This design was run with modified .lib files in place of the original ASAP7 PDK's. Gate delays, capacitances and power were changed (see the excerpt below), so these are not the results of the original ASAP7. The PDK's .lef, .gds and wire RC files are unchanged.

[src/rtl/aud_ctrl_pkg.sv]
// Shared types for the audio record/playback sequencer: FSM state codes,
// command-pulse bundle and clip region address helper.
package aud_ctrl_pkg;

  typedef enum logic [2:0] {
    ST_INIT       = 3'd0,
    ST_IDLE       = 3'd1,
    ST_RECD       = 3'd2,
    ST_RECD_PAUSE = 3'd3,
    ST_PLAY       = 3'd4,
    ST_PLAY_PAUSE = 3'd5
  } state_t;

  typedef struct packed {
    logic rec_start;
    logic rec_pause;
    logic rec_stop;
    logic play_start;
    logic play_pause;
    logic play_stop;
  } cmd_t;

  // Base word address of a clip region: the clip index occupies the top address bits.
  function automatic logic [31:0] region_base(input logic [31:0] clip, input int unsigned shift);
    return clip << shift;
  endfunction

endpackage

[src/rtl/aud_clip_table.sv]
// Per-clip register file holding {valid, last recorded address}.
// Registered write port, combinational read port, synchronous clear.
module aud_clip_table
  import aud_ctrl_pkg::*;
#(
  parameter int unsigned ADDR_W  = 20,
  parameter int unsigned N_CLIPS = 4,
  parameter int unsigned CLIP_W  = 2
) (
  input  logic              i_clk,
  input  logic              i_rst,
  input  logic              i_wr_en,
  input  logic [CLIP_W-1:0] i_wr_idx,
  input  logic [ADDR_W-1:0] i_wr_end,
  input  logic              i_wr_valid,
  input  logic [CLIP_W-1:0] i_rd_idx,
  output logic [ADDR_W-1:0] o_rd_end,
  output logic              o_rd_valid
);

  logic [ADDR_W:0] mem [N_CLIPS];

  always_ff @(posedge i_clk) begin
    if (i_rst) begin
      for (int i = 0; i < int'(N_CLIPS); i++) mem[i] <= '0;
    end else if (i_wr_en) begin
      mem[i_wr_idx] <= {i_wr_valid, i_wr_end};
    end
  end

  assign o_rd_end   = mem[i_rd_idx][ADDR_W-1:0];
  assign o_rd_valid = mem[i_rd_idx][ADDR_W];

endmodule

[src/rtl/aud_clip_ctrl.sv]
// Record/playback sequencer for the WM8731 audio path: clip regions, command pulses,
// I2C init hold and SRAM direction. Macro AUD_CLIP_CTRL_LOOP_EN enables seamless loop playback.
module aud_clip_ctrl
  import aud_ctrl_pkg::*;
#(
  parameter  int unsigned ADDR_W    = 20,
  parameter  int unsigned N_CLIPS   = 4,
  parameter  int unsigned INIT_HOLD = 2048,
  localparam int unsigned CLIP_W    = $clog2(N_CLIPS)
) (
  input  logic              i_clk,
  input  logic              i_rst,
  input  logic              i_key_rec,
  input  logic              i_key_play,
  input  logic              i_key_stop,
  input  logic [CLIP_W-1:0] i_clip_sel,
  input  logic              i_init_fin,
  input  logic [ADDR_W-1:0] i_rec_addr,
  input  logic              i_play_fin,
  output logic              o_init_start,
  output logic              o_rec_start,
  output logic              o_rec_pause,
  output logic              o_rec_stop,
  output logic              o_play_start,
  output logic              o_play_pause,
  output logic              o_play_stop,
  output logic              o_play_en,
  output logic [ADDR_W-1:0] o_clip_base,
  output logic [ADDR_W-1:0] o_clip_end,
  output logic              o_sram_wr,
  output logic              o_err,
  output logic [2:0]        o_state
);

  localparam int unsigned SHIFT      = ADDR_W - CLIP_W;
  localparam int unsigned INIT_CNT_W = (INIT_HOLD > 1) ? $clog2(INIT_HOLD) : 1;
  localparam logic [ADDR_W-1:0] REGION_LAST = {{CLIP_W{1'b0}}, {SHIFT{1'b1}}};

  state_t                state;
  cmd_t                  cmd_q;
  logic [CLIP_W-1:0]     clip_q;
  logic [INIT_CNT_W-1:0] init_cnt;

  logic [CLIP_W-1:0] rd_idx_c;
  logic [ADDR_W-1:0] rd_end_c;
  logic              rd_valid_c;
  logic [ADDR_W-1:0] base_sel_c;
  logic              full_c;
  logic              rec_done_c;
  logic              wr_valid_c;

  // In IDLE the table is looked up on the selector so a play decision sees the target clip.
  always_comb begin
    rd_idx_c   = (state == ST_IDLE) ? i_clip_sel : clip_q;
    base_sel_c = ADDR_W'(region_base(32'(i_clip_sel), SHIFT));
    full_c     = (i_rec_addr == (o_clip_base + REGION_LAST));
    rec_done_c = ((state == ST_RECD) && (i_key_stop || full_c)) ||
                 ((state == ST_RECD_PAUSE) && i_key_stop);
    wr_valid_c = (i_rec_addr != o_clip_base);
  end

  aud_clip_table #(
    .ADDR_W (ADDR_W),
    .N_CLIPS(N_CLIPS),
    .CLIP_W (CLIP_W)
  ) u_table (
    .i_clk     (i_clk),
    .i_rst     (i_rst),
    .i_wr_en   (rec_done_c),
    .i_wr_idx  (clip_q),
    .i_wr_end  (i_rec_addr),
    .i_wr_valid(wr_valid_c),
    .i_rd_idx  (rd_idx_c),
    .o_rd_end  (rd_end_c),
    .o_rd_valid(rd_valid_c)
  );

  always_ff @(posedge i_clk) begin
    if (i_rst) begin
      state        <= ST_INIT;
      cmd_q        <= '0;
      clip_q       <= '0;
      init_cnt     <= '0;
      o_init_start <= 1'b1;
      o_play_en    <= 1'b0;
      o_sram_wr    <= 1'b0;
      o_err        <= 1'b0;
      o_clip_base  <= '0;
      o_clip_end   <= '0;
    end else begin
      cmd_q <= '0;
      o_err <= 1'b0;

      if (init_cnt == INIT_CNT_W'(INIT_HOLD - 1)) o_init_start <= 1'b0;
      else init_cnt <= init_cnt + INIT_CNT_W'(1);

      case (state)
        ST_INIT: begin
          if (i_init_fin) state <= ST_IDLE;
        end
        ST_IDLE: begin
          if (i_key_stop) begin
            state <= ST_IDLE;
          end else if (i_key_rec) begin
            clip_q          <= i_clip_sel;
            o_clip_base     <= base_sel_c;
            o_clip_end      <= rd_end_c;
            cmd_q.rec_start <= 1'b1;
            o_sram_wr       <= 1'b1;
            state           <= ST_RECD;
          end else if (i_key_play) begin
            if (rd_valid_c) begin
              clip_q           <= i_clip_sel;
              o_clip_base      <= base_sel_c;
              o_clip_end       <= rd_end_c;
              cmd_q.play_start <= 1'b1;
              o_play_en        <= 1'b1;
              state            <= ST_PLAY;
            end else begin
              o_err <= 1'b1;
            end
          end
        end
        ST_RECD: begin
          if (rec_done_c) begin
            cmd_q.rec_stop <= 1'b1;
            o_clip_end     <= i_rec_addr;
            o_sram_wr      <= 1'b0;
            state          <= ST_IDLE;
          end else if (i_key_rec) begin
            cmd_q.rec_pause <= 1'b1;
            o_sram_wr       <= 1'b0;
            state           <= ST_RECD_PAUSE;
          end
        end
        ST_RECD_PAUSE: begin
          if (rec_done_c) begin
            cmd_q.rec_stop <= 1'b1;
            o_clip_end     <= i_rec_addr;
            state          <= ST_IDLE;
          end else if (i_key_rec) begin
            cmd_q.rec_start <= 1'b1;
            o_sram_wr       <= 1'b1;
            state           <= ST_RECD;
          end
        end
        ST_PLAY: begin
          if (i_key_stop) begin
            cmd_q.play_stop <= 1'b1;
            o_play_en       <= 1'b0;
            state           <= ST_IDLE;
          end else if (i_play_fin) begin
`ifdef AUD_CLIP_CTRL_LOOP_EN
            cmd_q.play_start <= 1'b1;
`else
            cmd_q.play_stop <= 1'b1;
            o_play_en       <= 1'b0;
            state           <= ST_IDLE;
`endif
          end else if (i_key_play) begin
            cmd_q.play_pause <= 1'b1;
            o_play_en        <= 1'b0;
            state            <= ST_PLAY_PAUSE;
          end
        end
        ST_PLAY_PAUSE: begin
          if (i_key_stop) begin
            cmd_q.play_stop <= 1'b1;
            state           <= ST_IDLE;
          end else if (i_key_play) begin
            cmd_q.play_start <= 1'b1;
            o_play_en        <= 1'b1;
            state            <= ST_PLAY;
          end
        end
        default: begin
          o_play_en <= 1'b0;
          o_sram_wr <= 1'b0;
          state     <= ST_INIT;
        end
      endcase
    end
  end

  assign o_rec_start  = cmd_q.rec_start;
  assign o_rec_pause  = cmd_q.rec_pause;
  assign o_rec_stop   = cmd_q.rec_stop;
  assign o_play_start = cmd_q.play_start;
  assign o_play_pause = cmd_q.play_pause;
  assign o_play_stop  = cmd_q.play_stop;
  assign o_state      = state;

endmodule

[config.mk]
export PLATFORM = asap7
export DESIGN_NAME = aud_clip_ctrl
export DESIGN_NICKNAME = d
export VERILOG_FILES = /design/src/rtl/aud_ctrl_pkg.sv /design/src/rtl/aud_clip_table.sv /design/src/rtl/aud_clip_ctrl.sv
export SDC_FILE = /design/constraint.sdc
export NUM_CORES = 1
export LEC_CHECK = 0
export ABC_AREA = 1
export BUFFER_PORTS_ARGS = -buffer_cell BUFx2_ASAP7_75t_R
export CORE_UTILIZATION = 54
export CORNER = TC
export CTS_BUF_LIST = BUFx8_ASAP7_75t_R
export CTS_CLUSTER_DIAMETER = 40
export DETAILED_ROUTE_END_ITERATION = 10
export GPL_TIMING_DRIVEN = 0
export PLACE_DENSITY = 0.75
export SLEW_MARGIN = 10
export SYNTH_ARGS = -nofsm -noshare
export SYNTH_HDL_FRONTEND = slang
export SYNTH_HIERARCHICAL = 1
export SYNTH_MINIMUM_KEEP_SIZE = 0
export SYNTH_SLANG_ARGS = --single-unit
export TC_NLDM_LIB_FILES = /design/modified/asap7sc7p5t_AO_RVT_TT_nldm_211120.lib /design/modified/asap7sc7p5t_INVBUF_RVT_TT_nldm_220122.lib /design/modified/asap7sc7p5t_OA_RVT_TT_nldm_211120.lib /design/modified/asap7sc7p5t_SIMPLE_RVT_TT_nldm_211120.lib /design/modified/asap7sc7p5t_SEQ_RVT_TT_nldm_220123.lib
[constraint.sdc]
# times in ps, capacitances in fF
create_clock -name i_clk -period 870 [get_ports i_clk]
set_input_delay 43.5 -clock i_clk [delete_from_list [all_inputs] [get_ports i_clk]]
set_output_delay 43.5 -clock i_clk [all_outputs]
set_load 2 [all_outputs]
[asap7_excerpts/config.mk]
# From asap7/config.mk (excerpt)
# A value set with ?= is a default, which the design's own settings replace.
export DONT_USE_CELLS          = *x1p*_ASAP7* *xp*_ASAP7*
export DONT_USE_CELLS          += SDF* ICG*
export PLACE_DENSITY ?= 0.60
export MIN_ROUTING_LAYER       ?= M2
export MIN_CLK_ROUTING_LAYER   ?= M4
export MAX_ROUTING_LAYER       ?= M7
[asap7_excerpts/tech.lef]
# From asap7/lef/asap7_tech_1x_201209.lef (excerpt)
LAYER M2
  TYPE ROUTING ;
  DIRECTION HORIZONTAL ;
  WIDTH 0.018 ;
  PITCH 0.045 0.036 ;
END M2
LAYER M3
  TYPE ROUTING ;
  DIRECTION VERTICAL ;
  PITCH 0.036 ;
  WIDTH 0.018 ;
END M3
LAYER M4
  TYPE ROUTING ;
  DIRECTION HORIZONTAL ;
  PITCH 0.048 ;
  WIDTH 0.024 ;
END M4
LAYER M5
  TYPE ROUTING ;
  DIRECTION VERTICAL ;
  PITCH 0.048 ;
  WIDTH 0.024 ;
END M5
LAYER M6
  TYPE ROUTING ;
  DIRECTION HORIZONTAL ;
  PITCH 0.064 ;
  WIDTH 0.032 ;
END M6
LAYER M7
  TYPE ROUTING ;
  DIRECTION VERTICAL ;
  PITCH 0.064 ;
  WIDTH 0.032 ;
  TYPE ROUTING ;
  DIRECTION VERTICAL ;
END M7
# From asap7/lef/asap7sc7p5t_28_R_1x_220121a.lef (excerpt)
SITE asap7sc7p5t
  CLASS CORE ;
  SIZE 0.054 BY 0.270 ;
END asap7sc7p5t
[asap7_excerpts/setRC.tcl]
# From asap7/setRC.tcl (excerpt)
# Resistance in kohm and capacitance in fF, per um of wire. Final timing uses extracted values instead.
set_layer_rc -layer M2 -resistance 4.62311E-02 -capacitance 1.84542E-01
set_layer_rc -layer M3 -resistance 3.63251E-02 -capacitance 1.53955E-01
set_layer_rc -layer M4 -resistance 2.03083E-02 -capacitance 1.89434E-01
set_layer_rc -layer M5 -resistance 1.93005E-02 -capacitance 1.71593E-01
set_layer_rc -layer M6 -resistance 1.18619E-02 -capacitance 1.76146E-01
set_layer_rc -layer M7 -resistance 1.25311E-02 -capacitance 1.47030E-01
set_wire_rc -signal -resistance 3.23151E-02 -capacitance 1.73323E-01
set_wire_rc -clock -resistance 5.13971E-02 -capacitance 1.44549E-01
[asap7_excerpts/modified/cells.lib]
/* Modified .lib (not the original ASAP7 values) */
/* Excerpt of the modified library that the flow read. It holds, for a selection of cell families,
   the type with the most total area after synthesis of the first run. Some cells of the worst setup
   path after layout of the first run are included. Some of that path's arcs have their delay table,
   with only the index points near the path's slews and loads. Where several tables fit an arc's
   edges, the slowest sets its delay; tables that set no delay on this path are left out. Further
   tables are examples, with their first few index points only. All files have the units and
   conditions of the first. Other cells, attributes and tables are omitted. */
/* /design/modified/asap7sc7p5t_AO_RVT_TT_nldm_211120.lib (modified) */
library (asap7sc7p5t_AO_RVT_TT_nldm_211120) {
  delay_model : table_lookup;
  capacitive_load_unit (1,ff);
  leakage_power_unit : "1pW";
  time_unit : "1ps";
  voltage_unit : "1V";
  nom_voltage : 0.7;
  lu_table_template (delay_template_7x7_x1) {
    variable_1 : input_net_transition;
    variable_2 : total_output_net_capacitance;
  }
  cell (AO21x1_ASAP7_75t_R) {
    area : 0.08748;
    leakage_power () {
      value : 98.2797;
    }
    pin (Y) {
      direction : output;
      function : "(A1 * A2) + (B)";
      timing () {
        related_pin : "B";
        timing_sense : positive_unate;
        timing_type : combinational;
        when : "(!A1 * A2)";
        cell_rise (delay_template_7x7_x1) {
          index_1 ("10, 20, 40");
          index_2 ("0.72, 1.44");
          values ( \
            "27.616, 33.1174", \
            "32.8997, 38.4179", \
            "40.2807, 45.8864" \
          );
        }
      }
    }
    pin (A1) {
      direction : input;
      capacitance : 0.544905;
      rise_capacitance : 0.544905;
      fall_capacitance : 0.536529;
    }
    pin (A2) {
      direction : input;
      capacitance : 0.55862;
      rise_capacitance : 0.55862;
      fall_capacitance : 0.558218;
    }
    pin (B) {
      direction : input;
      capacitance : 0.559322;
      rise_capacitance : 0.55322;
      fall_capacitance : 0.559322;
    }
  }
}
/* /design/modified/asap7sc7p5t_INVBUF_RVT_TT_nldm_220122.lib (modified) */
library (asap7sc7p5t_INVBUF_RVT_TT_nldm_211120) {
  lu_table_template (delay_template_7x7_x1) {
    variable_1 : input_net_transition;
    variable_2 : total_output_net_capacitance;
  }
  cell (BUFx2_ASAP7_75t_R) {
    area : 0.0729;
    leakage_power () {
      value : 83.2199;
    }
    pin (Y) {
      direction : output;
      function : "A";
    }
    pin (A) {
      direction : input;
      capacitance : 0.416738;
      rise_capacitance : 0.416738;
      fall_capacitance : 0.416699;
    }
  }
  cell (BUFx6f_ASAP7_75t_R) {
    area : 0.1458;
    pin (Y) {
      direction : output;
      function : "A";
      timing () {
        related_pin : "A";
        timing_sense : positive_unate;
        timing_type : combinational;
        cell_rise (delay_template_7x7_x1) {
          index_1 ("20, 40");
          index_2 ("5.76, 11.52, 23.04");
          values ( \
            "26.116, 31.1203, 40.4889", \
            "32.085, 37.1443, 46.5597" \
          );
        }
      }
    }
    pin (A) {
      direction : input;
      capacitance : 0.938239;
      rise_capacitance : 0.937318;
      fall_capacitance : 0.938239;
    }
  }
  cell (INVx1_ASAP7_75t_R) {
    area : 0.04374;
    leakage_power () {
      value : 43.9966;
    }
    pin (Y) {
      direction : output;
      function : "!A";
    }
    pin (A) {
      direction : input;
      capacitance : 0.43395;
      rise_capacitance : 0.43395;
      fall_capacitance : 0.433753;
    }
  }
  cell (INVx3_ASAP7_75t_R) {
    area : 0.0729;
    pin (Y) {
      direction : output;
      function : "!A";
      timing () {
        related_pin : "A";
        timing_sense : negative_unate;
        timing_type : combinational;
        cell_fall (delay_template_7x7_x1) {
          index_1 ("5, 10, 20, 40, 80");
          index_2 ("2.88, 5.76, 11.52");
          values ( \
            "7.00169, 10.354, 17.0161", \
            "8.84637, 12.1726, 18.8483", \
            "11.6471, 15.8685, 22.7272", \
            "15.3934, 21.1895, 29.8479", \
            "20.2723, 28.3348, 40.3066" \
          );
        }
      }
    }
    pin (A) {
      direction : input;
      capacitance : 1.2368;
      rise_capacitance : 1.23602;
      fall_capacitance : 1.2368;
    }
  }
}
/* /design/modified/asap7sc7p5t_OA_RVT_TT_nldm_211120.lib (modified) */
library (asap7sc7p5t_OA_RVT_TT_nldm_211120) {
  lu_table_template (delay_template_7x7_x1) {
    variable_1 : input_net_transition;
    variable_2 : total_output_net_capacitance;
  }
  cell (OAI21x1_ASAP7_75t_R) {
    area : 0.11664;
    leakage_power () {
      value : 141.486;
    }
    pin (Y) {
      direction : output;
      function : "(!A1 * !A2) + (!B)";
      timing () {
        related_pin : "A2";
        timing_sense : negative_unate;
        timing_type : combinational;
        cell_fall (delay_template_7x7_x1) {
          index_1 ("5, 10, 20");
          index_2 ("0.72, 1.44");
          values ( \
            "14.9229, 18.8515", \
            "17.2027, 21.1649", \
            "20.9039, 25.3764" \
          );
        }
      }
    }
    pin (A1) {
      direction : input;
      capacitance : 1.05678;
      rise_capacitance : 1.05678;
      fall_capacitance : 1.0422;
    }
    pin (A2) {
      direction : input;
      capacitance : 0.904872;
      rise_capacitance : 0.904872;
      fall_capacitance : 0.904801;
    }
    pin (B) {
      direction : input;
      capacitance : 1.18816;
      rise_capacitance : 1.18612;
      fall_capacitance : 1.18816;
    }
  }
}
/* /design/modified/asap7sc7p5t_SIMPLE_RVT_TT_nldm_211120.lib (modified) */
library (asap7sc7p5t_SIMPLE_RVT_TT_nldm_211120) {
  lu_table_template (delay_template_7x7_x1) {
    variable_1 : input_net_transition;
    variable_2 : total_output_net_capacitance;
  }
  power_lut_template (power_template_7x7_x1) {
    variable_1 : input_transition_time;
    variable_2 : total_output_net_capacitance;
  }
  cell (AND2x2_ASAP7_75t_R) {
    area : 0.08748;
    leakage_power () {
      value : 121.327;
    }
    pin (Y) {
      direction : output;
      function : "(A * B)";
      timing () {
        related_pin : "A";
        timing_sense : positive_unate;
        timing_type : combinational;
        cell_rise (delay_template_7x7_x1) {
          index_1 ("5, 10");
          index_2 ("1.44, 2.88, 5.76");
          values ( \
            "28.2551, 33.4653, 42.5176", \
            "30.0164, 35.2109, 44.298" \
          );
        }
      }
    }
    pin (A) {
      direction : input;
      capacitance : 0.381828;
      rise_capacitance : 0.381828;
      fall_capacitance : 0.371381;
    }
    pin (B) {
      direction : input;
      capacitance : 0.415794;
      rise_capacitance : 0.41556;
      fall_capacitance : 0.415794;
    }
  }
  cell (NAND2x1_ASAP7_75t_R) {
    area : 0.08748;
    leakage_power () {
      value : 51.0919;
    }
    pin (Y) {
      direction : output;
      function : "(!A) + (!B)";
      timing () {
        related_pin : "A";
        timing_sense : negative_unate;
        timing_type : combinational;
        cell_rise (delay_template_7x7_x1) {
          index_1 ("10, 20, 40");
          index_2 ("1.44, 2.88");
          values ( \
            "18.3363, 25.3086", \
            "22.6929, 29.7516", \
            "30.6376, 38.8957" \
          );
        }
      }
      internal_power () {
        related_pin : "B";
        rise_power (power_template_7x7_x1) {
          index_1 ("5, 10");
          index_2 ("0.72, 1.44");
          values ( \
            "0.168689, 0.175399", \
            "0.162052, 0.16731" \
          );
        }
      }
    }
    pin (A) {
      direction : input;
      capacitance : 0.762441;
      rise_capacitance : 0.762441;
      fall_capacitance : 0.734558;
    }
    pin (B) {
      direction : input;
      capacitance : 0.762555;
      rise_capacitance : 0.761409;
      fall_capacitance : 0.762555;
    }
  }
  cell (NOR2x1_ASAP7_75t_R) {
    area : 0.08748;
    leakage_power () {
      value : 41.852;
    }
    pin (Y) {
      direction : output;
      function : "(!A * !B)";
      internal_power () {
        related_pin : "B";
        rise_power (power_template_7x7_x1) {
          index_1 ("5, 10, 20");
          index_2 ("0.72, 1.44, 2.88");
          values ( \
            "0.166499, 0.169762, 0.172107", \
            "0.16122, 0.166241, 0.167634", \
            "0.157596, 0.160271, 0.163244" \
          );
        }
      }
    }
    pin (A) {
      direction : input;
      capacitance : 0.921251;
      rise_capacitance : 0.886644;
      fall_capacitance : 0.921251;
    }
    pin (B) {
      direction : input;
      capacitance : 0.935806;
      rise_capacitance : 0.935806;
      fall_capacitance : 0.933533;
    }
  }
  cell (NOR2x2_ASAP7_75t_R) {
    area : 0.1458;
    pin (Y) {
      direction : output;
      function : "(!A * !B)";
      timing () {
        related_pin : "B";
        timing_sense : negative_unate;
        timing_type : combinational;
        cell_fall (delay_template_7x7_x1) {
          index_1 ("10, 20, 40");
          index_2 ("5.76, 11.52");
          values ( \
            "18.4804, 29.0991", \
            "22.4186, 32.9707", \
            "29.5039, 41.0004" \
          );
        }
      }
    }
    pin (A) {
      direction : input;
      capacitance : 1.77633;
      rise_capacitance : 1.71363;
      fall_capacitance : 1.77633;
    }
    pin (B) {
      direction : input;
      capacitance : 1.88676;
      rise_capacitance : 1.88676;
      fall_capacitance : 1.88004;
    }
  }
  cell (OR4x1_ASAP7_75t_R) {
    area : 0.10206;
    leakage_power () {
      value : 79.9442;
    }
    pin (Y) {
      direction : output;
      function : "(A) + (B) + (C) + (D)";
      timing () {
        related_pin : "A";
        timing_sense : positive_unate;
        timing_type : combinational;
        cell_rise (delay_template_7x7_x1) {
          index_1 ("5, 10, 20");
          index_2 ("0.72, 1.44");
          values ( \
            "15.1161, 18.5497", \
            "17.0144, 20.4317", \
            "20.2791, 23.6984" \
          );
        }
      }
    }
    pin (A) {
      direction : input;
      capacitance : 0.393476;
      rise_capacitance : 0.393476;
      fall_capacitance : 0.391049;
    }
    pin (B) {
      direction : input;
      capacitance : 0.364224;
      rise_capacitance : 0.357109;
      fall_capacitance : 0.364224;
    }
    pin (C) {
      direction : input;
      capacitance : 0.361533;
      rise_capacitance : 0.354439;
      fall_capacitance : 0.361533;
    }
    pin (D) {
      direction : input;
      capacitance : 0.374373;
      rise_capacitance : 0.366163;
      fall_capacitance : 0.374373;
    }
  }
  cell (TIELOx1_ASAP7_75t_R) {
    area : 0.04374;
    leakage_power () {
      value : 1.05958;
    }
    pin (L) {
      direction : output;
      function : "0";
    }
  }
  cell (XOR2x2_ASAP7_75t_R) {
    area : 0.16038;
    leakage_power () {
      value : 169.899;
    }
    pin (Y) {
      direction : output;
      function : "(A * !B) + (!A * B)";
      timing () {
        related_pin : "A";
        timing_sense : positive_unate;
        timing_type : combinational;
        when : "!B";
        cell_rise (delay_template_7x7_x1) {
          index_1 ("5, 10");
          index_2 ("1.44, 2.88");
          values ( \
            "24.4132, 28.5535", \
            "25.6916, 29.8292" \
          );
        }
      }
    }
    pin (A) {
      direction : input;
      capacitance : 0.819545;
      rise_capacitance : 0.746841;
      fall_capacitance : 0.819545;
    }
    pin (B) {
      direction : input;
      capacitance : 0.865108;
      rise_capacitance : 0.865108;
      fall_capacitance : 0.85826;
    }
  }
}
/* /design/modified/asap7sc7p5t_SEQ_RVT_TT_nldm_220123.lib (modified) */
library (asap7sc7p5t_SEQ_RVT_TT_nldm_220123) {
  lu_table_template (delay_template_7x7) {
    variable_1 : input_net_transition;
    variable_2 : total_output_net_capacitance;
  }
  power_lut_template (passive_power_template_7x1) {
    variable_1 : input_transition_time;
  }
  cell (DFFHQNx1_ASAP7_75t_R) {
    area : 0.2916;
    leakage_power () {
      value : 234.332;
    }
    pin (QN) {
      direction : output;
      function : "IQN";
      timing () {
        related_pin : "CLK";
        timing_sense : non_unate;
        timing_type : rising_edge;
        cell_rise (delay_template_7x7) {
          index_1 ("5, 10, 20");
          index_2 ("2.88, 5.76");
          values ( \
            "77.0064, 94.1732", \
            "79.2419, 96.4063", \
            "83.4457, 100.612" \
          );
        }
      }
    }
    pin (CLK) {
      direction : input;
      capacitance : 0.427262;
      rise_capacitance : 0.42702;
      fall_capacitance : 0.427262;
      internal_power () {
        when : "(!D * !QN)";
        fall_power (passive_power_template_7x1) {
          index_1 ("5, 10");
          values ( \
            "0.327087, 0.325131" \
          );
        }
      }
    }
    pin (D) {
      direction : input;
      capacitance : 0.50294;
      rise_capacitance : 0.50294;
      fall_capacitance : 0.500135;
    }
    ff (IQN,IQNN) {
      clocked_on : "CLK";
      next_state : "!D";
    }
  }
}
The following results are with the modified .lib, not the original.
## The excerpt's cells in the synthesized netlist of the first run

Instances and area:

| library cell | number | area (um^2) |
|---|---|---|
| DFFHQNx1 | 130 | 37.908 |
| NAND2x1 | 197 | 17.234 |
| NOR2x1 | 118 | 10.323 |
| INVx1 | 186 | 8.136 |
| OAI21x1 | 42 | 4.899 |
| OR4x1 | 47 | 4.797 |
| AO21x1 | 52 | 4.549 |
| BUFx2 | 47 | 3.426 |
| AND2x2 | 25 | 2.187 |
| BUFx6f | 13 | 1.895 |
| XOR2x2 | 6 | 0.962 |
| INVx3 | 2 | 0.146 |
| NOR2x2 | 1 | 0.146 |
| TIELOx1 | 1 | 0.044 |
| other types (17) | 198 | 26.681 |
| all cells | 1065 | 123.332 |

## Cell delays on the worst setup path of the routed design of the first run

Loads are pin plus wire capacitance. Wire resistance can move a delay away from a plain table lookup.

- Path kind: register to register
- Launch clock arrival: 71.2 ps

Arcs:

| library cell | pins | edges | wire delay to the input (ps) | slew at the input (ps) | fanout | load capacitance (fF) | cell delay (ps) | output arrival (ps) |
|---|---|---|---|---|---|---|---|---|
| DFFHQNx1 | CLK to QN | rise to rise | 0.0 | 19.0 | 5 | 5.52 | 98.3 | 169.5 |
| INVx3 | A to Y | rise to fall | 0.9 | 78.2 | 4 | 4.07 | 23.2 | 193.6 |
| NAND2x2 | B to Y | fall to rise | 0.4 | 28.2 | 3 | 2.99 | 23.6 | 217.6 |
| NOR2x2 | B to Y | rise to fall | 0.2 | 26.0 | 9 | 7.16 | 26.9 | 244.7 |
| BUFx3 | A to Y | fall to fall | 0.8 | 40.7 | 10 | 6.92 | 42.1 | 287.5 |
| NOR2x1 | B to Y | fall to rise | 0.8 | 25.6 | 1 | 0.80 | 15.3 | 303.6 |
| AO21x1 | B to Y | rise to rise | 0.1 | 20.2 | 1 | 1.01 | 35.1 | 338.8 |
| BUFx6f | A to Y | rise to rise | 0.1 | 24.5 | 7 | 6.26 | 27.4 | 366.3 |
| INVx3 | A to Y | rise to fall | 1.5 | 17.5 | 6 | 5.56 | 14.3 | 382.1 |
| BUFx4f | A to Y | fall to fall | 0.7 | 18.2 | 10 | 8.45 | 32.2 | 415.0 |
| NOR2x1 | B to Y | fall to rise | 0.4 | 23.5 | 1 | 0.98 | 15.9 | 431.3 |
| OAI21x1 | A2 to Y | rise to fall | 0.1 | 19.1 | 1 | 0.97 | 22.1 | 453.5 |
| NAND2x1 | A to Y | fall to rise | 0.1 | 35.4 | 2 | 2.39 | 33.9 | 487.4 |
| AO21x1 | A1 to Y | rise to rise | 0.6 | 39.2 | 2 | 1.49 | 47.4 | 535.5 |
| INVx1 | A to Y | rise to fall | 0.1 | 32.2 | 2 | 2.16 | 20.2 | 555.7 |
| AOI22x1 | A1 to Y | fall to rise | 0.2 | 23.7 | 1 | 1.60 | 38.0 | 593.9 |
| NAND2x2 | B to Y | rise to fall | 0.1 | 51.1 | 4 | 3.56 | 23.9 | 617.9 |
| BUFx3 | A to Y | fall to fall | 0.5 | 29.3 | 10 | 9.33 | 40.4 | 658.8 |
| NAND2x1 | B to Y | fall to rise | 2.4 | 33.3 | 1 | 0.55 | 18.4 | 679.6 |
| INVx1 | A to Y | rise to fall | 0.0 | 20.6 | 1 | 1.05 | 12.4 | 692.1 |
| NOR2x1 | A to Y | fall to rise | 0.1 | 13.2 | 1 | 0.57 | 12.5 | 704.7 |

- Arrival: 704.7 ps
- Required time: 924.5 ps
- Path slack: 219.8 ps

The following results are with the modified .lib, not the original.
==> impl_results.md, run 1 <==
* Run status: completed
* Die W at 17.11 um
* Post-route minimum period at 650.2 ps
* RSZ-0062 raised after global routing: false
* DR iter-0 viols at 111
* Layout overhead on the synthesized area at 11.62%
* Worst Setup Start Kind: flop
* Crit-path cells: INVx3 > NAND2x2 > NOR2x2 > BUFx3 > NOR2x1 > AO21x1 > BUFx6f > INVx3 > BUFx4f > NOR2x1 > OAI21x1 > NAND2x1 > AO21x1 > INVx1 > AOI22x1 > NAND2x2 > BUFx3 > NAND2x1 > INVx1 > NOR2x1
* Critical path type: flop to flop
* DRC errors left at 0
* CTS HTree Levels at 4
* Overall Power at 313.8 uW
* Syn avg cell area at 0.1158 um2
* Placed Area at 131.9 um2
* Slowest-stage cell, CP: DFFHQNx1
* Vias in the first global route at 7344
* Clock transition at the registers of the reported paths at 19 ps
* Detail Route Antenna Nets at 0
* Chip Height at 17.11 um
* Hold crit path type: primary input to flop
* Max Fanout on Critical Path at 10
* Critical path required time at 925 ps
* Max Fclk at 1.538 GHz
* Total negative slack at 0 ps
* PwrDens at 2279 mW/mm2
* Syn Std Cell Area at 123.3 um2
* Most frequent cells in the layout: 197 x NAND2x1, 186 x INVx1, 130 x DFFHQNx1
* Final nets at 1193
* Synth Register Bits at 130
* Post-DP HPWL at 1.776 mm
* Syn Inst Count at 1065
* Postcts setup bufs at 0
* DRT Pass-1 Iters at 4
* Tot GR Track Use at 0.09267
* Vias per cell at 6.166
* Seq/Total Area, Yosys at 0.3074
* Port bufs at 63
* CP arrival at 705 ps
* Per-cell routed wire length at 1.719 um
* I/O Pins at 82
* Largest net degree at the start of global routing at 17
* Cell leakage power at 0.09485 uW
* Fillers at 1224
* Routability cong. at 0.5703
* Starting density of the core at 0.5513
* Clk sinks at 130
* Skew-Pair Late Insertion Delay at 71 ps
* Period utilization at 0.7474
* Via count at 7935
* Global-route wire length before repair at 3.573 mm
* Synth warnings at 33
* Routed wire length at 2.212 mm
* Max cap viols at 0
* Slew headroom at 0.7433
* Post-cts resize count at 0
* VDD IR max at 0.9851 mV
* Final Hold Vio Count at 0
* Worst path buffer plus inverter count at 8
* CTS tree: done
* Die footprint at 292.8 um2
* Critical Path End Type: flop
* CP top delay family: buffers and inverters
* Root Buffer: BUFx8
* CTS max path bufs at 2
* Slowest stage delay, CP at 98 ps
* Final instance area at 137.7 um2
* CTS Buf Count at 17
* Max-slew violations at 0
* Ant diodes at 0
* Measured slew at the worst slew-check pin at 82.15 ps
* Congestion Overflow GR at 0
* # hold bufs at CTS at 0
* Layout Skew at 4.350 ps
* Core area at 223.7 um2
* Post-synth cell types at 31
* Critical Path Most Common Cell: NOR2x1
* Proportion of layout cells with a drive suffix above 1 at 0.2362
* Setup Viol. Count Final at 0
* Most common cell after layout, fill and taps aside: NAND2x1
* Final core occ at 0.6153
* Num rows at 55
## layout make-up
class / instances / area (um2) / share of cell area
Clock buffer: 17 / 2.974 / 0.02161
Sequential cell: 130 / 37.91 / 0.2754
Clock inverter: 15 / 2.814 / 0.02044
Tap cell: 110 / 3.208 / 0.02330
Inverter: 193 / 8.573 / 0.06228
Multi-Input combinational cell: 659 / 69.44 / 0.5044
Buffer: 82 / 7.363 / 0.05348
Tie cell: 18 / 0.7873 / 0.005719
Timing Repair Buffer: 63 / 4.593 / 0.03336
## per-layer routing
layer | wire, um | track usage | share of wire
M2 | 1005 | 0.2347 | 0.45
M3 | 1025 | 0.1771 | 0.46
M4 | 138 | 0.02020 | 0.062
M5 | 42 | 0.02008 | 0.019
M6 | 0 | 0 | 0
M7 | 0 | 0 | 0
## cells by family (layout without fill, tap and decap cells)
family | count (synthesis) | after routing | share of synthesized area
flops | 130 | 130 | 0.3074
compound gates | 105 | 105 | 0.08654
xor+xnor | 11 | 11 | 0.01430
other cells | 1 | 18 | 0.0003547
buf+inv | 275 | 370 | 0.1292
simple gates | 543 | 543 | 0.4622
## tightest hold or removal path: stages
cell and delay, ps:
BUFx2 18, NOR2x1 11, INVx1 8, AND4x1 21
## worst paths after layout
check,from,endpoint,slack (ps),cells after the start
min reg2reg,o_play_en,o_play_en,77,1
max,o_state[0],o_clip_end[13],220,20
max reg2reg,o_state[0],o_clip_end[13],220,20
min,i_play_fin,o_play_stop,12,4
## stage by stage
| step | hold slack, ps | std cells | setup slack [ps] |
|---|---|---|---|
| floorplan | 55.06 | 1082 | 276.5 |
| global placement | 75.77 | 1255 | 222.2 |
| detailed placement | 76.75 | 1255 | 218.1 |
| CTS | 9.961 | 1287 | 216.9 |
| global route | 10.35 | 1287 | 190.7 |
| finish | 11.71 | 1287 | 219.8 |
## sequential cells by signal, indices dropped and copies added (netlist names)
name,flops
u_table/mem,84
o_clip_end,20
init_cnt,11
o_state,3
clip_q,2
o_err,1
o_init_start,1
o_play_en,1
o_play_pause,1
o_play_start,1
o_play_stop,1
o_rec_pause,1
o_rec_start,1
o_rec_stop,1
o_sram_wr,1
## Yosys cell counts, drive strengths merged
cell	n	area [um2]
AND2	25	2.187
AND3	1	0.08748
AND4	2	0.2041
AND5	1	0.1166
AO21	52	4.549
AOI21	4	0.4666
AOI22	1	0.1458
BUF	82	7.363
DFFHQN	130	37.91
INV	193	8.573
NAND2	225	21.32
NAND3	87	14.22
NOR2	119	10.47
NOR3	6	0.9623
OA21	6	0.6124
OAI21	42	4.899
OR2	21	1.837
OR3	8	0.6998
OR4	47	4.797
OR5	1	0.1166
TIELO	1	0.04374
XNOR2	5	0.8019
XOR2	6	0.9623
## power breakdown
group / leakage (uW) / switching [uW] / internal [uW]
registers: 0.0291 / 3.95 / 107
clock network: 0.00417 / 71.3 / 50.4
logic: 0.0615 / 57.4 / 23.7
total: 0.0948 / 133 / 181
Power figures use the tool's default switching activity.
==> run 2, diff against run 1 <==
Settings changed: PLACE_DENSITY 0.75 to 0.78.
Clock period 870 ps to 520 ps, I/O delays scaled along.
The following results are with the modified .lib, not the original.
==> run 2 against run 1 <==
Effect of this change:
- the flow now finishes with violations (negative setup slack)
- clock skew is 0.94 ps higher
- register-to-register slack worse by 260 ps
- largest power group unchanged
- global-route usage is 0.38 points higher
- first-iteration DRC count is 19% higher
- critical endpoint is now o_clip_end[6]
- total power is 73% higher
- critical path depth is 2 lower
- non-clock buffer count is 28 higher
- highest routed layer unchanged
- maximum frequency is 15% higher
- largest cell class unchanged
- worst hold slack worse by 7.8 ps
==> impl_results.md, run 2 (synthesized netlist as in run 1, its figures left out) <==
* Run status: finished with violations
* Failing checks: negative setup slack
* CP arrival at 619 ps
* DR iter-0 viols at 132
* Reg2Reg Setup Slack at -45 ps
* Hold Startpoint: i_key_stop
* Chip Height at 17.11 um
* CTS HTree Levels at 4
* Critical path type: flop to flop
* I/O Pins at 82
* Most common cell after layout, fill and taps aside: NAND2x1
* Worst R2R End: o_clip_end[6]
* Port bufs at 63
* Placed Area at 132.3 um2
* Die W at 17.11 um
* Per-cell routed wire length at 1.756 um
* Setup Viol. Count Final at 24
* Critical Path End Type: flop
* Critical path origin: o_state[0]
* CTS max path bufs at 2
* Clk sinks at 130
* Layout Skew at 5.288 ps
* Post-route minimum period at 564.6 ps
* Root Buffer: BUFx8
* Post-DP HPWL at 1.768 mm
* Max cap viols at 0
* Hold crit path type: primary input to flop
* Slew headroom at 0.7538
* Largest net degree at the start of global routing at 17
* Skew-Pair Late Insertion Delay at 72 ps
* Cell leakage power at 0.09870 uW
* Max Fclk at 1.771 GHz
* Tot GR Track Use at 0.09646
* Clock transition at the registers of the reported paths at 21 ps
* Proportion of layout cells with a drive suffix above 1 at 0.2598
* PwrDens at 3855 mW/mm2
* Overall Power at 543.6 uW
* Critical path required time at 574 ps
* Die footprint at 292.8 um2
* CP Capture Point: o_clip_end[6]
* CTS tree: done
* Final instance area at 141.0 um2
* Via count at 8313
* Largest register by flop count: u_table/mem
* Congestion Overflow GR at 0
* Vias per cell at 6.322
* Worst setup margin at -44.57 ps
* Max-slew violations at 0
* R2R depth at 18
* Final core occ at 0.6302
* Fillers at 1152
* Global-route wire length before repair at 3.732 mm
* Worst hold margin at 3.887 ps
* VDD IR max at 1.685 mV
* Routability cong. at 0.5858
* Measured slew at the worst slew-check pin at 78.79 ps
* Worst Setup Start Kind: flop
* Max reg flops at 84
* Crit Reg-Reg Startpoint: o_state[0]
* Routed wire length at 2.309 mm
* Num rows at 55
* DRT Pass-1 Iters at 4
* Most frequent cells in the layout: 196 x NAND2x1, 184 x INVx1, 129 x DFFHQNx1
* Period utilization at 1.086
* Final nets at 1221
* Core area at 223.7 um2
* Starting density of the core at 0.5513
* Vias in the first global route at 7612
* DRC errors left at 0
* Detail Route Antenna Nets at 0
* Layout overhead on the synthesized area at 14.33%
* CTS Buf Count at 17
* RSZ-0062 raised after global routing: true
* Ant diodes at 0
* Max Fanout on Critical Path at 8
* Largest registers: u_table/mem: 84 flops, o_clip_end: 20 flops, init_cnt: 11 flops
* Final Hold Vio Count at 0
==> run 2: cell count changes in the layout (fill, tap and decap cells not counted), sizes merged <==
| cell | before | now |
|---|---|---|
| BUF | 162 | 190 |
| CKINVDC | 6 | 5 |
| INV | 202 | 203 |
==> run 2: worst min-delay path by stage <==
stage,endpoint,slack (ps),cells after the start
after floorplan,o_rec_pause,38,1
after global placement,o_rec_pause,71,2
after detailed placement,o_rec_start,73,3
after CTS,o_play_stop,3,4
after global routing,o_play_stop,0.1,4
final,o_play_stop,4,4
==> run 2: routing by layer <==
metal	vias up	routed length, um	track usage
M5	0	53	0.02320
M7	-	0	0
M6	0	0	0
M3	404	1084	0.1828
M4	54	182	0.02427
M2	4379	988	0.2410
M1	3476	-	-
==> run 2: critical path, cell delays in order, from the launching register on <==
cell,delay (ps)
DFFHQNx2,83
INVx3,15
NAND2x2,15
NOR2x2,22
NOR2x2,14
AO21x1,49
BUFx6f,30
INVx6,11
BUFx12f,19
NOR2x2,9
OAI21x1,30
NAND2x1,25
AO21x1,53
INVx2,15
AOI22x1,25
NAND2x2,47
BUFx6f,37
OAI21x1,21
NOR2x1,19
==> run 2: per-stage QoR <==
step,std cells,worst slack (ps),TNS (ps)
detailed placement,1255,-114.9,-2559
floorplan,1082,-62.55,-1308
CTS,1308,-50.37,-955.6
global route,1315,-69.15,-1459
finish,1315,-44.57,-892.0
global placement,1255,-114.2,-2546
==> run 2: report_power, final <==
part / switching (uW) / leakage [uW] / internal (uW)
clock: 121 / 0.00418 / 84.3
sequential: 5.96 / 0.0292 / 179
combinational: 103 / 0.0653 / 49.9
==> run 2: what timing repair did <==
action	CTS	global route
setup buffers	13	8
hold buffers	3	0
hold endpoints to repair	3	0
pin swaps	14	14
cloned	5	0
endpoints found under the setup margin	25	24
resized for setup	22	2
==> run 2: final cells by class <==
class,count,area [um2],share of cell area
Inverter,193,8.646,0.06132
Multi-Input combinational cell,659,69.68,0.4942
Timing Repair Buffer,92,7.392,0.05242
Buffer,81,7.786,0.05522
Tie cell,18,0.7873,0.005584
Tap cell,110,3.208,0.02275
Sequential cell,130,37.92,0.2689
Clock buffer,17,2.974,0.02109
Clock inverter,15,2.610,0.01851
==> run 3, diff against run 2 <==
Settings changed: PLACE_DENSITY 0.78 to 0.81.
The following results are with the modified .lib, not the original.
==> run 3 against run 2 <==
Effect of this change:
- the run still ends with negative setup slack unresolved
- critical path depth is the same
- clock power shrank 12%
- global-route usage shrank 0.058 points
- design area shrank 1.5%
- final cell count shrank 0.53%
- sequential power is essentially flat
- flip-flop and latch count is the same
- core utilization shrank 0.93 points
- sequential share of layout area grew 0.40 points
- routed wire length shrank 2.3%
- largest cell class unchanged
==> impl_results.md, run 3 (synthesized netlist as in run 1, its figures left out) <==
* CTS tree: done
* R2R depth at 18
* I/O Pins at 82
* Placed Area at 132.3 um2
* Crit Reg-Reg Startpoint: o_state[0]
* Setup Viol. Count Final at 24
* Layout overhead on the synthesized area at 12.65%
* CTS HTree Levels at 4
* P_sw at 210.9 uW
* DRT Pass-1 Iters at 4
* Slew headroom at 0.7574
* Slowest-stage cell, CP: DFFHQNx2
* Measured slew at the worst slew-check pin at 77.64 ps
* Max-slew violations at 0
* Worst Setup Start Kind: flop
* Hold crit path type: primary input to flop
* DR iter-0 viols at 140
* Detail Route Antenna Nets at 0
* Post-DP HPWL at 1.754 mm
* Die W at 17.11 um
* Placed cells at 1255
* Critical path origin: o_state[0]
* Via count at 8077
* Max Fanout on Critical Path at 8
* Port bufs at 63
* Proportion of layout cells with a drive suffix above 1 at 0.2513
* Cell leakage power at 0.09726 uW
* Largest registers: u_table/mem: 84 flops, o_clip_end: 20 flops, init_cnt: 11 flops
* DRC errors left at 0
* CP top delay family: compound AO/OA/AOI/OAI gates
* Failing checks: negative setup slack
* PwrDens at 3707 mW/mm2
* Final Hold Vio Count at 0
* Reg2Reg Setup Slack at -50 ps
* VDD IR max at 1.697 mV
* Worst setup margin at -49.73 ps
* Routed wire length at 2.255 mm
* Clock power frac at 0.352
* Post-route minimum period at 569.7 ps
* Clk sinks at 130
* Vias in the first global route at 7560
* CTS Buf Count at 17
* Run status: finished with violations
* Sequential share of power at 0.360
* Slowest stage delay, CP at 84 ps
* Most common cell after layout, fill and taps aside: NAND2x1
* Num rows at 55
* Worst path buffer plus inverter count at 6
* Largest net degree at the start of global routing at 17
* Worst hold margin at 6.708 ps
* Max reg flops at 84
* Skew-Pair Late Insertion Delay at 71 ps
* Tot GR Track Use at 0.09588
* Layout Skew at 4.380 ps
* Final non-filler cell total at 1308
* Largest register by flop count: u_table/mem
* Gate power share at 0.288
* Die footprint at 292.8 um2
* CTS max path bufs at 2
* Most frequent cells in the layout: 196 x NAND2x1, 188 x INVx1, 129 x DFFHQNx1
* Final nets at 1214
* Max Fclk at 1.755 GHz
* Hold Startpoint: i_key_stop
* Ant diodes at 0
* Critical path type: flop to flop
* Starting density of the core at 0.5513
* Global-route wire length before repair at 3.661 mm
* RSZ-0062 raised after global routing: true
* Sw Share at 0.4095
* CP arrival at 623 ps
* Hold path cells at 4
* Congestion Overflow GR at 0
* P_int at 304.1 uW
* Clock transition at the registers of the reported paths at 18 ps
* Worst R2R End: o_clip_end[8]
* Final instance area at 138.9 um2
* Period utilization at 1.096
* Critical path required time at 573 ps
* Critical Path End Type: flop
* Chip Height at 17.11 um
* Crit-path cells: INVx3 > NAND2x2 > NOR2x2 > NOR2x1 > AO21x1 > BUFx6f > INVx6 > BUFx12f > NOR2x2 > OAI21x1 > NAND2x1 > AO21x1 > INVx1 > AOI22x1 > NAND2x2 > BUFx6f > OAI21x1 > NOR2x1
* Root Buffer: BUFx8
* Hold path endpoint: o_play_stop
* Vias per cell at 6.175
* Core area at 223.7 um2
* Routability cong. at 0.5823
* Per-cell routed wire length at 1.724 um
* Fillers at 1141
* Max cap viols at 0
run 3: how the worst max path moves through the flow:
stage | endpoint | slack [ps] | depth (start not counted)
floorplan | o_clip_end[6] | -63 | 19
global placement | o_clip_end[13] | -114 | 18
detailed placement | o_clip_end[15] | -119 | 18
CTS | o_clip_end[8] | -42 | 19
global route | o_clip_end[7] | -66 | 18
finish | o_clip_end[8] | -50 | 18
run 3: what timing repair did:
action,4_1_cts,5_1_grt
setup buffers,13,2
cloned,4,0
gates resized for setup,19,3
endpoints found under the hold margin,3,0
setup endpoints to repair,25,24
hold buffers,3,0
pin swaps,10,22
run 3: area by class of cell:
cell class	count	area [um2]	share of cell area
flip-flops and latches	130	37.92	0.2730
clock buffers	17	2.974	0.02141
plain buffers	81	7.640	0.05499
clock inverters	15	1.327	0.009550
repair buffers	85	6.823	0.04911
inverters	193	8.631	0.06213
multi-input cells	659	69.62	0.5011
well taps	110	3.208	0.02309
tie cells	18	0.7873	0.005667
run 3: layer usage:
layer / up-vias / GRT usage / routed length (um)
M1: 3462 / - / -
M2: 4181 / 0.2311 / 928
M3: 384 / 0.1886 / 1084
M4: 50 / 0.01994 / 179
M5: 0 / 0.02808 / 61
M6: 0 / 0 / 0
M7: - / 0 / 0
run 3: through the flow:
stage / setup slack, ps / utilization / TNS (ps) / power (uW)
finish: -49.73 / 0.6210 / -1041 / 515.1
global route: -65.84 / 0.6210 / -1408 / 536.8
CTS: -41.54 / 0.6203 / -826.5 / 518.0
detailed placement: -119.4 / 0.5915 / -2630 / 330.2
global placement: -114.1 / 0.5915 / -2541 / 329.5
floorplan: -62.55 / - / -1308 / 303.9
run 3: power groups by stage:
stage / clock network (uW) / registers [uW] / logic [uW]
floorplan: 0 / 191 / 113
global placement: 0 / 192 / 138
detailed placement: 0 / 192 / 138
CTS: 184 / 185 / 148
global route: 194 / 186 / 157
finish: 181 / 185 / 148
run 3: tightest hold or removal path: cells and delay by family:
family / cells / cell delay (ps)
buffers and inverters: 2 / 31
AND/OR/NAND/NOR: 2 / 38
